## src/rtl/pc_bus_pkg.sv

```systemverilog
// Shared definitions for the bus read sequencer.
// Holds the FSM state type, the default data/address widths and the default
// RAM read latency used by bus_read_sequencer and its sub-blocks.
package pc_bus_pkg;

  localparam int unsigned DefaultWidth      = 8;
  localparam int unsigned DefaultAddrWidth  = 8;
  localparam int unsigned DefaultRamLatency = 2;

  // Holds RAM_LATENCY up to its maximum of 4.
  localparam int unsigned LatCntWidth = 3;

  typedef enum logic [2:0] {
    IDLE,
    ISSUE,
    WAIT,
    PRESENT,
    FINISH
  } state_e;

endpackage

```

## src/rtl/addr_counter.sv

```systemverilog
// Read address register for the burst sequencer.
// Ports:
//   clk_i      rising-edge clock
//   rst_i      synchronous reset, active-high (clears address to 0)
//   load_i     load load_val_i (has priority over inc_i)
//   inc_i      increment address, wrapping modulo 2^AddrWidth
//   load_val_i value loaded on load_i
//   addr_o     current address
module addr_counter #(
  parameter int unsigned AddrWidth = 8
) (
  input  logic                 clk_i,
  input  logic                 rst_i,
  input  logic                 load_i,
  input  logic                 inc_i,
  input  logic [AddrWidth-1:0] load_val_i,
  output logic [AddrWidth-1:0] addr_o
);

  logic [AddrWidth-1:0] addr_q, addr_d;

  always_comb begin
    addr_d = addr_q;
    if (load_i) begin
      addr_d = load_val_i;
    end else if (inc_i) begin
      // Natural wrap: all-ones + 1 rolls over to zero with no flag.
      addr_d = addr_q + AddrWidth'(1);
    end
  end

  always_ff @(posedge clk_i) begin
    if (rst_i) begin
      addr_q <= '0;
    end else begin
      addr_q <= addr_d;
    end
  end

  assign addr_o = addr_q;

endmodule

```

## src/rtl/bus_read_sequencer.sv

```systemverilog
// Burst read sequencer: reads Length consecutive words from a fixed-latency
// RAM starting at BaseAddr and presents each one on a shared bus with a
// valid/ready handshake. Exactly one RAM read is in flight at a time.
// Ports:
//   Clk, Rst   clock and synchronous active-high reset
//   Start      one-cycle burst request (ignored while Busy)
//   BaseAddr   first address, sampled with Start
//   Length     word count, sampled with Start (0 = empty burst)
//   ram_en     RAM read strobe, ram_addr read address, ram_dout read data
//   BusIn      word presented to the bus, BusValid marks it held
//   BusReady   consumer takes BusIn this cycle
//   Busy       burst in progress, Done one-cycle pulse at burst end
module bus_read_sequencer
  import pc_bus_pkg::*;
#(
  parameter int unsigned WIDTH       = DefaultWidth,
  parameter int unsigned ADDR_WIDTH  = DefaultAddrWidth,
  parameter int unsigned RAM_LATENCY = DefaultRamLatency
) (
  input  logic                  Clk,
  input  logic                  Rst,
  input  logic                  Start,
  input  logic [ADDR_WIDTH-1:0] BaseAddr,
  input  logic [ADDR_WIDTH-1:0] Length,
  output logic                  ram_en,
  output logic [ADDR_WIDTH-1:0] ram_addr,
  input  logic [WIDTH-1:0]      ram_dout,
  output logic [WIDTH-1:0]      BusIn,
  output logic                  BusValid,
  input  logic                  BusReady,
  output logic                  Busy,
  output logic                  Done
);

  localparam logic [LatCntWidth-1:0] LatLoad = LatCntWidth'(RAM_LATENCY);

  state_e                  state_q, state_d;
  logic [ADDR_WIDTH-1:0]   remaining_q, remaining_d;
  logic [LatCntWidth-1:0]  lat_cnt_q, lat_cnt_d;
  logic [LatCntWidth-1:0]  lat_cnt_dec;
  logic [WIDTH-1:0]        bus_in_q, bus_in_d;
  logic                    bus_valid_q, bus_valid_d;
  logic                    addr_load, addr_inc;
  logic [ADDR_WIDTH-1:0]   addr;

  addr_counter #(
    .AddrWidth (ADDR_WIDTH)
  ) u_addr_counter (
    .clk_i      (Clk),
    .rst_i      (Rst),
    .load_i     (addr_load),
    .inc_i      (addr_inc),
    .load_val_i (BaseAddr),
    .addr_o     (addr)
  );

  assign lat_cnt_dec = lat_cnt_q - LatCntWidth'(1);

  always_comb begin
    state_d     = state_q;
    remaining_d = remaining_q;
    lat_cnt_d   = lat_cnt_q;
    bus_in_d    = bus_in_q;
    bus_valid_d = bus_valid_q;
    addr_load   = 1'b0;
    addr_inc    = 1'b0;

    case (state_q)
      IDLE: begin
        if (Start) begin
          if (Length != '0) begin
            addr_load   = 1'b1;
            remaining_d = Length;
            state_d     = ISSUE;
          end else begin
            state_d = FINISH;
          end
        end
      end
      ISSUE: begin
        lat_cnt_d = LatLoad;
        state_d   = WAIT;
      end
      WAIT: begin
        // Counter reaching zero marks the cycle ram_dout is valid.
        lat_cnt_d = lat_cnt_dec;
        if (lat_cnt_dec == '0) begin
          bus_in_d    = ram_dout;
          bus_valid_d = 1'b1;
          state_d     = PRESENT;
        end
      end
      PRESENT: begin
        if (bus_valid_q && BusReady) begin
          bus_valid_d = 1'b0;
          remaining_d = remaining_q - ADDR_WIDTH'(1);
          if (remaining_q == ADDR_WIDTH'(1)) begin
            state_d = FINISH;
          end else begin
            addr_inc = 1'b1;
            state_d  = ISSUE;
          end
        end
      end
      FINISH: begin
        state_d = IDLE;
      end
      default: begin
        state_d = IDLE;
      end
    endcase
  end

  always_ff @(posedge Clk) begin
    if (Rst) begin
      state_q     <= IDLE;
      remaining_q <= '0;
      lat_cnt_q   <= '0;
      bus_in_q    <= '0;
      bus_valid_q <= 1'b0;
    end else begin
      state_q     <= state_d;
      remaining_q <= remaining_d;
      lat_cnt_q   <= lat_cnt_d;
      bus_in_q    <= bus_in_d;
      bus_valid_q <= bus_valid_d;
    end
  end

  assign ram_en   = (state_q == ISSUE);
  assign ram_addr = addr;
  assign BusIn    = bus_in_q;
  assign BusValid = bus_valid_q;
  assign Busy     = (state_q != IDLE);
  assign Done     = (state_q == FINISH);

endmodule

```

## config.mk

```make
export PLATFORM = ihp-sg13g2
export DESIGN_NAME = bus_read_sequencer
export DESIGN_NICKNAME = d
export VERILOG_FILES = /design/src/rtl/pc_bus_pkg.sv /design/src/rtl/addr_counter.sv /design/src/rtl/bus_read_sequencer.sv
export SDC_FILE = /design/constraint.sdc
export NUM_CORES = 1
export LEC_CHECK = 0
export ABC_CLOCK_PERIOD_IN_PS = 1800
export BUFFER_PORTS_ARGS = -buffer_cell sg13g2_buf_2
export CAP_MARGIN = 10
export CORE_MARGIN = 24
export CORE_UTILIZATION = 45
export DETAILED_ROUTE_END_ITERATION = 7
export GPL_ROUTABILITY_DRIVEN = 0
export PLACE_DENSITY = 0.72
export SYNTH_ARGS = -nofsm -noshare
export SYNTH_HDL_FRONTEND = slang
export SYNTH_HIERARCHICAL = 1
export SYNTH_SLANG_ARGS = --single-unit
```

## constraint.sdc

```tcl
create_clock -name Clk -period 1.8 [get_ports Clk]
set_input_delay 0.09 -clock Clk [delete_from_list [all_inputs] [get_ports Clk]]
set_output_delay 0.09 -clock Clk [all_outputs]
set_load 0.01 [all_outputs]
```

==> impl_metrics.yaml, run 1 <==
final_layout:
  nNetsFinal: 346
  synthToLayoutAreaGrowth_pct: 20.9
  fin_area_um2: 4120
  insertedDiodeCount: 0
  final_layout_size_suffix_gt1_share_pct: 19.9
  final_util_pct: 57.0
  final-instance-count-excl-fill: 317
  fillCellCount: 428
synthesis:
  synth_area_um2: 3400
  synth.distinct_cells: 33
  ys_ff_latch: 31
  ys_seq_area_share_pct: 44.6
  netlist_instances: 230
  ys_top_cells_by_area: "dfrbpq_1, a21oi_1, nand2_1"
  yosys_warnings: 4
  synth_area_leader_cell: "dfrbpq_1"
  synth_top_area_share_pct: 44.6
  synth_area_per_cell_um2: 14.8
placed_design:
  dp_hpwl_um: 5370
  pre_cts_ws_ns: 0.476
  dpl_cell_area_um2: 3980
  dp_cells: 307
  portBuffers: 47
critical_path:
  worstPathArrival_ns: 1.46
  cp_cell_sequence: "nor3_1 -> and2_1 -> and2_1 -> nor2_1 -> and4_1 -> nand3_1 -> xor2_1 -> a21oi_1"
  crit_path_max_incr_delay_ns: 0.23
  timing.rr.end: "u_addr_counter/addr_o[6]$_SDFFE_PP0P_"
  crit_type: "reg2reg"
  critPathMaxFanout: 6
  cp_common_cell: "and2_1"
  cp_top_family: "simple AND/OR/NAND/NOR gates"
  crit_path_end_kind: "flop"
  r2r_slack_ns: 0.44
  start_kind: "flop"
  crit_slowest_cell: "and4_1"
  cp.buffers_inverters: 0
  rr_worst_depth: 8
  r2r-start: "remaining_q[4]$_SDFFE_PP0P_"
  cp_data_required_time_ns: 1.90
floorplanning:
  die-width_um: 135
  die-area_um2: 18200
  tap_cells: 0
  num_rows: 22
  core-area_um2: 7220
  start_util_pct: 47.1
  io_pins: 48
  die_y_um: 135
power:
  leakage_nw: 208
  finalPower_mw: 2.11
  ir_drop_v: 0.00328
  power.density_nw_per_um2: 513
clock_tree:
  cts_hold_buf: 0
  root_buffer: "buf_4"
  cts_buffer_depth: 2
  clk_pin_slew_ns: 0.04
  clk_latency_ns: 0.22
  htree_levels: 3
  cts_tree: "built"
  post_cts.repair.setup_buffers: 0
  ctsResizeCount: 0
  cts_buffers: 9
  cts_sinks: 31
route:
  vias_per_cell: 5.56
  wl_um: 6710
  num_vias: 1763
  wl_metal2_um: 3750
  wl_per_cell_um: 21.2
  wl_metal4_um: 76
  wl_metal3_um: 2890
  drt_iter0_drc: 96
  antenna_left: 0
  firstDrtPassIters: 4
  drc: 0
sta:
  tightest_slew_ns: 0.337
  maxSlewViolCount: 0
  post-route-period-util_pct: 75.4
  relSlewSlack_pct: 86.6
  max_clock_freq_mhz: 737
  finalSetupViolCount: 0
  hold_ws_ns: 0.0419
  tns_ns: 0
  layout_min_cycle_time_ns: 1.36
  clock_skew_ns: 0.00613
  drv_fanout: 0
  finalHoldViolCount: 0
  fin_ws_ns: 0.443
  rsz0062_at_grt: "no"
min_path:
  min_from: "ram_dout[2]"
  hold_end: "BusIn[2]$_SDFFE_PP0P_"
  holdPathStages: 3
  hold_path_class: "in2reg"
global_route:
  grtUsageTotal_pct: 5.22
  grt-ovfl-total: 0
  grt_pass1_vias: 1795
  antenna_found_initial: 0
  grt_start_max_net_pins: 9
  grt_pass1_wl_um: 10600
run_status:
  status: "completed"
run:
  max_cap_viol_count: 0
tightest hold or removal path, cell delays in order:
cell and delay (ns):
buf_2 0.06, nand2_1 0.03, a21oi_1 0.05
synthesized netlist by cell type, drive strengths merged:
master   n
a21o     4
a21oi   31
a221oi   1
a22oi    6
and2    13
and4     2
buf     11
dfrbpq  31
inv     12
mux2     2
nand2   30
nand2b   7
nand3    6
nand3b   1
nor2    15
nor2b    6
nor3    13
nor4     4
o21ai   22
or2      3
or3      1
or4      1
tiehi    2
xnor2    3
xor2     3
layout make-up:
type                       count  area [um^2]  share of cell area, %
clock buffer                   9          131                   3.17
clock inverter                 1         5.44                  0.132
inverter                      12         65.3                   1.59
multi-input combinational    174         1660                   40.3
sequential                    31         1520                   36.9
tie                           31          225                   5.46
timing repair buffer          59          513                   12.5
layer usage:
metal | share of wire, % | global-route usage, % | up-vias
Metal1 | - | - | 949
Metal2 | 56 | 13.2 | 791
Metal3 | 43 | 8.29 | 23
Metal4 | 1.1 | 0 | 0
Metal5 | 0 | 0 | -
power by group:
group          switching [mW]  internal [mW]
clock                   0.167          0.184
sequential             0.0734           1.09
combinational           0.336          0.256
total                   0.577           1.53
state kept, by name, indices dropped and copies added, names as in the netlist:
register               flops
lat_cnt_q                  3
BusIn                      8
state_q                    3
BusValid                   1
u_addr_counter/addr_o      8
remaining_q                8
kinds of logic after synthesis:
family / Yosys count / synth area share (%)
multiplexers: 2 / 1.07
AND/OR/NAND/NOR: 102 / 27.1
buffers and inverters: 23 / 6.24
flip-flops: 31 / 44.6
XOR/XNOR: 6 / 2.56
AO/OA/AOI/OAI: 64 / 18.0
other: 2 / 0.426
placed cells by master (no fill, tap or decap), types with 10 or more instances in the layout:
cell,instances
nand2_1,30
buf_2,47
tiehi,31
a21oi_1,31
nor2_1,15
dfrbpq_1,31
o21ai_1,22
nor3_1,10
inv_1,13
and2_1,12
buf_1,12
worst max path at each step:
stage	startpoint	endpoint	slack, ns	cells past startpoint
2_1_floorplan	state_q[1]$_SDFFE_PP0P_	u_addr_counter/addr_o[6]$_SDFFE_PP0P_	0.52	9
4_1_cts	remaining_q[2]$_SDFFE_PP0P_	u_addr_counter/addr_o[6]$_SDFFE_PP0P_	0.46	8
5_1_grt	state_q[1]$_SDFFE_PP0P_	u_addr_counter/addr_o[6]$_SDFFE_PP0P_	0.33	8
6_report	remaining_q[4]$_SDFFE_PP0P_	u_addr_counter/addr_o[6]$_SDFFE_PP0P_	0.44	8
3_5_place_dp	remaining_q[2]$_SDFFE_PP0P_	u_addr_counter/addr_o[6]$_SDFFE_PP0P_	0.48	8
3_3_place_gp	remaining_q[2]$_SDFFE_PP0P_	u_addr_counter/addr_o[6]$_SDFFE_PP0P_	0.52	8
Note: power is estimated with default switching activity, not from simulation.
==> inputs of run 2 (changes only) <==
--- a/config.mk
+++ b/config.mk
@@ -5,14 +5,14 @@
 export SDC_FILE = /design/constraint.sdc
 export NUM_CORES = 1
 export LEC_CHECK = 0
-export ABC_CLOCK_PERIOD_IN_PS = 1800
+export ABC_CLOCK_PERIOD_IN_PS = 1100
 export BUFFER_PORTS_ARGS = -buffer_cell sg13g2_buf_2
 export CAP_MARGIN = 10
 export CORE_MARGIN = 24
 export CORE_UTILIZATION = 45
 export DETAILED_ROUTE_END_ITERATION = 7
 export GPL_ROUTABILITY_DRIVEN = 0
-export PLACE_DENSITY = 0.72
+export PLACE_DENSITY = 0.75
 export SYNTH_ARGS = -nofsm -noshare
 export SYNTH_HDL_FRONTEND = slang
 export SYNTH_HIERARCHICAL = 1
==> constraint.sdc (replaced) <==
create_clock -name Clk -period 1.1 [get_ports Clk]
set_input_delay 0.055 -clock Clk [delete_from_list [all_inputs] [get_ports Clk]]
set_output_delay 0.055 -clock Clk [all_outputs]
set_load 0.01 [all_outputs]
==> run 2 against run 1 <==
  * First-iteration DRC count increased by 35%
  * Critical path depth is 1 lower
  * Total power up 80%
  * Global-route usage up 0.59 points
  * Clock skew up 0.00095 ns
  * Wire length increased by 12%
  * Sequential share of layout area shrank 4.4 points
  * Highest routed layer is now Metal5
==> impl_metrics.yaml, run 2 (synthesized netlist as in run 1, its figures left out) <==
route:
  num_vias: 1933
  vias_per_cell: 5.28
  wl_per_cell_um: 20.5
  firstDrtPassIters: 4
  drt_iter0_drc: 130
  wl_um: 7520
  drc: 0
  antenna_left: 0
sta:
  relSlewSlack_pct: 93.2
  hold_ws_ns: 0.0168
  drv_fanout: 0
  max_clock_freq_mhz: 917
  fin_ws_ns: 0.00937
  layout_min_cycle_time_ns: 1.09
  finalHoldViolCount: 0
  post-route-period-util_pct: 99.1
  rsz0062_at_grt: "yes"
  finalSetupViolCount: 0
  maxSlewViolCount: 0
  tightest_slew_ns: 0.171
  clock_skew_ns: 0.00708
clock_tree:
  clk_latency_ns: 0.23
  clk_pin_slew_ns: 0.04
  cts_sinks: 31
  cts_buffer_depth: 2
  cts_tree: "built"
  root_buffer: "buf_4"
  htree_levels: 3
  cts_buffers: 9
floorplanning:
  num_rows: 22
  core-area_um2: 7220
  die_y_um: 135
  start_util_pct: 47.1
  die-area_um2: 18200
  io_pins: 48
  tap_cells: 0
  die-width_um: 135
final_layout:
  final_layout_size_suffix_gt1_share_pct: 25.1
  seq_area_um2: 1530
  insertedDiodeCount: 0
  nNetsFinal: 389
  fillCellCount: 387
  multi_input_area_um2: 1710
  layout_commonest_cell: "buf_2"
  layout_common_cells: "buf_2, buf_1, tiehi"
  final_util_pct: 65.4
  synthToLayoutAreaGrowth_pct: 38.8
critical_path:
  crit_type: "reg2reg"
  start_kind: "flop"
  crit_start: "state_q[0]$_SDFFE_PP0P_"
  r2r-start: "state_q[0]$_SDFFE_PP0P_"
  cp_data_required_time_ns: 1.21
  critPathMaxFanout: 6
  crit_path_end_kind: "flop"
  worstPathArrival_ns: 1.20
global_route:
  grt-ovfl-total: 0
  grt_pass1_wl_um: 11600
  grt_pass1_vias: 1887
  grt_start_max_net_pins: 9
  antenna_found_initial: 0
  grtUsageTotal_pct: 5.81
power:
  leakage_nw: 180
  ir_drop_v: 0.00754
  power.density_nw_per_um2: 805
run_status:
  status: "completed"
min_path:
  hold_path_class: "in2reg"
  min_from: "Rst"
run:
  max_cap_viol_count: 0
placed_design:
  portBuffers: 47
  pre_cts_ws_ns: -0.0408
  dp_hpwl_um: 5910
[run 2: where the power goes]
part	total, mW	internal, mW	switching [mW]
Clock	0.657	0.363	0.294
Combinational	1.21	0.584	0.630
Sequential	1.93	1.80	0.130
[run 2: final timing paths]
path / to / slack, ns / depth (start not counted)
min: u_addr_counter/addr_o[1]$_SDFFE_PP0P_ / 0.02 / 2
max reg2reg: u_addr_counter/addr_o[6]$_SDFFE_PP0P_ / 0.009 / 7
max: u_addr_counter/addr_o[6]$_SDFFE_PP0P_ / 0.009 / 7
min reg2reg: BusIn[6]$_SDFFE_PP0P_ / 0.30 / 2
[run 2: worst max-delay path, cell delays in order (launching register included)]
cell and delay, ns:
dfrbpq_2 0.22, nor2b_2 0.13, nand2_2 0.06, nor2_2 0.09
and4_1 0.16, nand3_1 0.12, xor2_1 0.13, a21oi_1 0.07
[run 2: layout make-up]
class | instances | area share, %
clock buffers | 15 | 3.69
inverters | 12 | 1.50
multi-input cells | 174 | 36.3
clock inverters | 1 | 0.115
tie cells | 31 | 4.76
repair buffers | 102 | 21.2
flip-flops and latches | 31 | 32.5
[run 2: metal layers]
layer	GRT usage [%]	wire length, um	vias up
Metal1	-	-	1044
Metal2	16.0	4140	822
Metal3	7.74	2860	65
Metal4	0.539	504	2
Metal5	0	18	-
[run 2: per-stage QoR]
stage / instance area [um^2] / power, mW / cells / setup TNS, ns
detailed placement: 4220 / 3.06 / 329 / -0.0613
global route: 4720 / 4.01 / 366 / -0.292
floorplan: 3650 / 2.69 / 259 / 0
CTS: 4670 / 3.79 / 364 / 0
global placement: 4220 / 3.03 / 329 / 0
finish: 4720 / 3.80 / 366 / 0
[run 2: timing repair]
action	CTS	global route
pin swaps	7	14
hold endpoints to repair	11	0
hold buffers	11	0
setup endpoints to repair	8	14
setup buffers	8	3
gates resized for setup	3	11
==> inputs of run 3 (changes only) <==
--- a/config.mk
+++ b/config.mk
@@ -5,6 +5,7 @@
 export SDC_FILE = /design/constraint.sdc
 export NUM_CORES = 1
 export LEC_CHECK = 0
+export ABC_AREA = 1
 export ABC_CLOCK_PERIOD_IN_PS = 1100
 export BUFFER_PORTS_ARGS = -buffer_cell sg13g2_buf_2
 export CAP_MARGIN = 10
==> run 3 against run 2 <==
  * Highest routed layer is now Metal4
  * Die area fell by 1.5%
  * Area after synthesis fell by 2.3%
  * Combinational power rose by 35%
  * Non-clock buffer count fell by 6
  * Largest cell class unchanged
  * Largest power group unchanged
  * Wire length fell by 2.7%
  * Critical path depth rose by 3
  * Count of clock-buffer cells in the layout fell by 6
==> impl_metrics.yaml, run 3 <==
critical_path:
  r2r-start: "state_q[2]$_SDFFE_PP0P_"
  cp_cell_sequence: "inv_2 -> nand3_1 -> buf_2 -> nand2_2 -> nor2b_2 -> nand2_2 -> buf_8 -> buf_2 -> a21oi_2 -> nor2_1"
  critPathMaxFanout: 5
  crit_start: "state_q[2]$_SDFFE_PP0P_"
  cp_data_required_time_ns: 1.21
  crit_type: "reg2reg"
  cp_top_family: "simple AND/OR/NAND/NOR gates"
  worstPathArrival_ns: 1.20
  crit_slowest_cell: "dfrbpq_2"
  cp.buffers_inverters: 4
  crit_path_end_kind: "flop"
  start_kind: "flop"
  crit_path_max_incr_delay_ns: 0.20
synthesis:
  synth.distinct_cells: 25
  ys_top_cells_by_area: "dfrbpq_1, nand2_1, a21oi_1"
  ys_ff_latch: 31
  yosys-top-cells-count: "nand2_1, nor2_1, inv_1"
  synth_area_um2: 3320
  synth-simple-area-share_pct: 29.8
  ys_seq_area_share_pct: 45.7
  synth_xor_area_share_pct: 0.437
  synth_compound_gate_area_share_pct: 15.3
  synth_top_area_share_pct: 45.7
  synth_area_per_cell_um2: 13.3
  synth_area_leader_cell: "dfrbpq_1"
  netlist_instances: 249
  ys.flop_type: "dfrbpq_1"
  synth_comb_area_leader: "simple AND/OR/NAND/NOR gates"
  synth.most_common_cell: "nand2_1"
  yosys_warnings: 4
  synth_mux_area_share_pct: 0
floorplanning:
  die-width_um: 134
  io_pins: 48
  core-area_um2: 7150
  start_util_pct: 46.5
  die_y_um: 134
  die-area_um2: 17900
  tap_cells: 0
  num_rows: 22
placed_design:
  pre_cts_ws_ns: -0.0275
  dpl_cell_area_um2: 4190
  portBuffers: 47
  dp_hpwl_um: 5810
min_path:
  min_from: "ram_dout[5]"
  hold_path_class: "in2reg"
sta:
  max_clock_freq_mhz: 915
  layout_min_cycle_time_ns: 1.09
  finalHoldViolCount: 0
  tns_ns: 0
  clock_skew_ns: 0.00476
  post-route-period-util_pct: 99.4
  finalSetupViolCount: 0
  fin_ws_ns: 0.00661
  rsz0062_at_grt: "yes"
  tightest_slew_ns: 0.192
  hold_ws_ns: 0.0362
  drv_fanout: 0
  maxSlewViolCount: 0
  relSlewSlack_pct: 92.4
route:
  drt_iter0_drc: 126
  wl_metal2_um: 4320
  vias_per_cell: 5.07
  wl_um: 7310
  antenna_left: 0
  wl_metal3_um: 2850
  wl_metal4_um: 139
  wl_per_cell_um: 19.3
  num_vias: 1917
  top_layer: "Metal4"
  drc: 0
  firstDrtPassIters: 4
global_route:
  antenna_found_initial: 0
  grtUsageTotal_pct: 5.61
  grt-ovfl-total: 0
  grt_start_max_net_pins: 9
  grt_pass1_vias: 1940
  grt_pass1_wl_um: 11200
final_layout:
  layout_common_cells: "buf_2, buf_1, tiehi, inv_1, nand2_1"
  insertedDiodeCount: 0
  synthToLayoutAreaGrowth_pct: 38.4
  final_layout_size_suffix_gt1_share_pct: 29.1
  layout_commonest_cell: "buf_2"
  nNetsFinal: 407
  final_util_pct: 64.4
  fin_area_um2: 4600
clock_tree:
  cts_buffers: 9
  cts_tree: "built"
  clk_pin_slew_ns: 0.04
  clk_latency_ns: 0.22
  htree_levels: 3
  cts_buffer_depth: 2
  root_buffer: "buf_4"
  cts_sinks: 31
power:
  leakage_nw: 176
  power.density_nw_per_um2: 911
  ir_drop_v: 0.00952
run:
  max_cap_viol_count: 0
run_status:
  status: "completed"
run 3: changes by cell type in the layout (fill, tap and decap cells not counted), sizes merged, moves of 4 or more:
cell	before	now
inv	13	36
o21ai	22	16
nor3	13	9
and2	13	1
nand2	30	41
nand3	6	16
a21o	4	0
nor2	15	36
dlygate4sd3	11	1
run 3: cells by family after synthesis:
family          after synthesis
compound gates               54
flops                        31
xor+xnor                      1
buf+inv                      41
simple gates                120
other cells                   2
run 3: routing by layer:
layer | vias to the layer above | GRT usage, %
Metal5 | - | 0
Metal2 | 816 | 14.8
Metal4 | 0 | 0
Metal1 | 1068 | -
Metal3 | 33 | 8.44
run 3: final timing paths:
path	endpoint	slack (ns)	cells past startpoint
setup reg to reg	remaining_q[2]$_SDFFE_PP0P_	0.007	10
hold / removal	BusIn[5]$_SDFFE_PP0P_	0.04	3
setup / recovery	remaining_q[2]$_SDFFE_PP0P_	0.007	10
hold reg to reg	BusIn[5]$_SDFFE_PP0P_	0.29	2
run 3: area by class of cell:
cell class	instances	area (um^2)
Clock inverter	1	5.44
Fill cell	414	2550
Clock buffer	9	131
Timing Repair Buffer	96	869
Inverter	35	200
Multi-Input combinational cell	175	1640
Tie cell	31	225
Sequential cell	31	1530
run 3: repair_timing:
action,4_1_cts,5_1_grt
setup buffers,4,9
gates resized for setup,9,37
pin swaps,5,21
hold buffers,1,0
hold endpoints to repair,4,0
setup endpoints to repair,20,23
run 3: power by group:
group / internal [mW] / switching, mW
Sequential: 1.87 / 0.122
Clock: 0.301 / 0.262
Combinational: 0.736 / 0.897
run 3: worst min-delay path: cells and delay by family:
kind | cells | cell delay (ns)
compound gates | 2 | 0.12
buf+inv | 1 | 0.06
run 3: stage by stage:
step | total power, mW | cells
2_1_floorplan | 2.84 | 278
3_3_place_gp | 3.27 | 357
3_5_place_dp | 3.31 | 357
4_1_cts | 3.92 | 372
5_1_grt | 4.46 | 378
6_report | 4.19 | 378
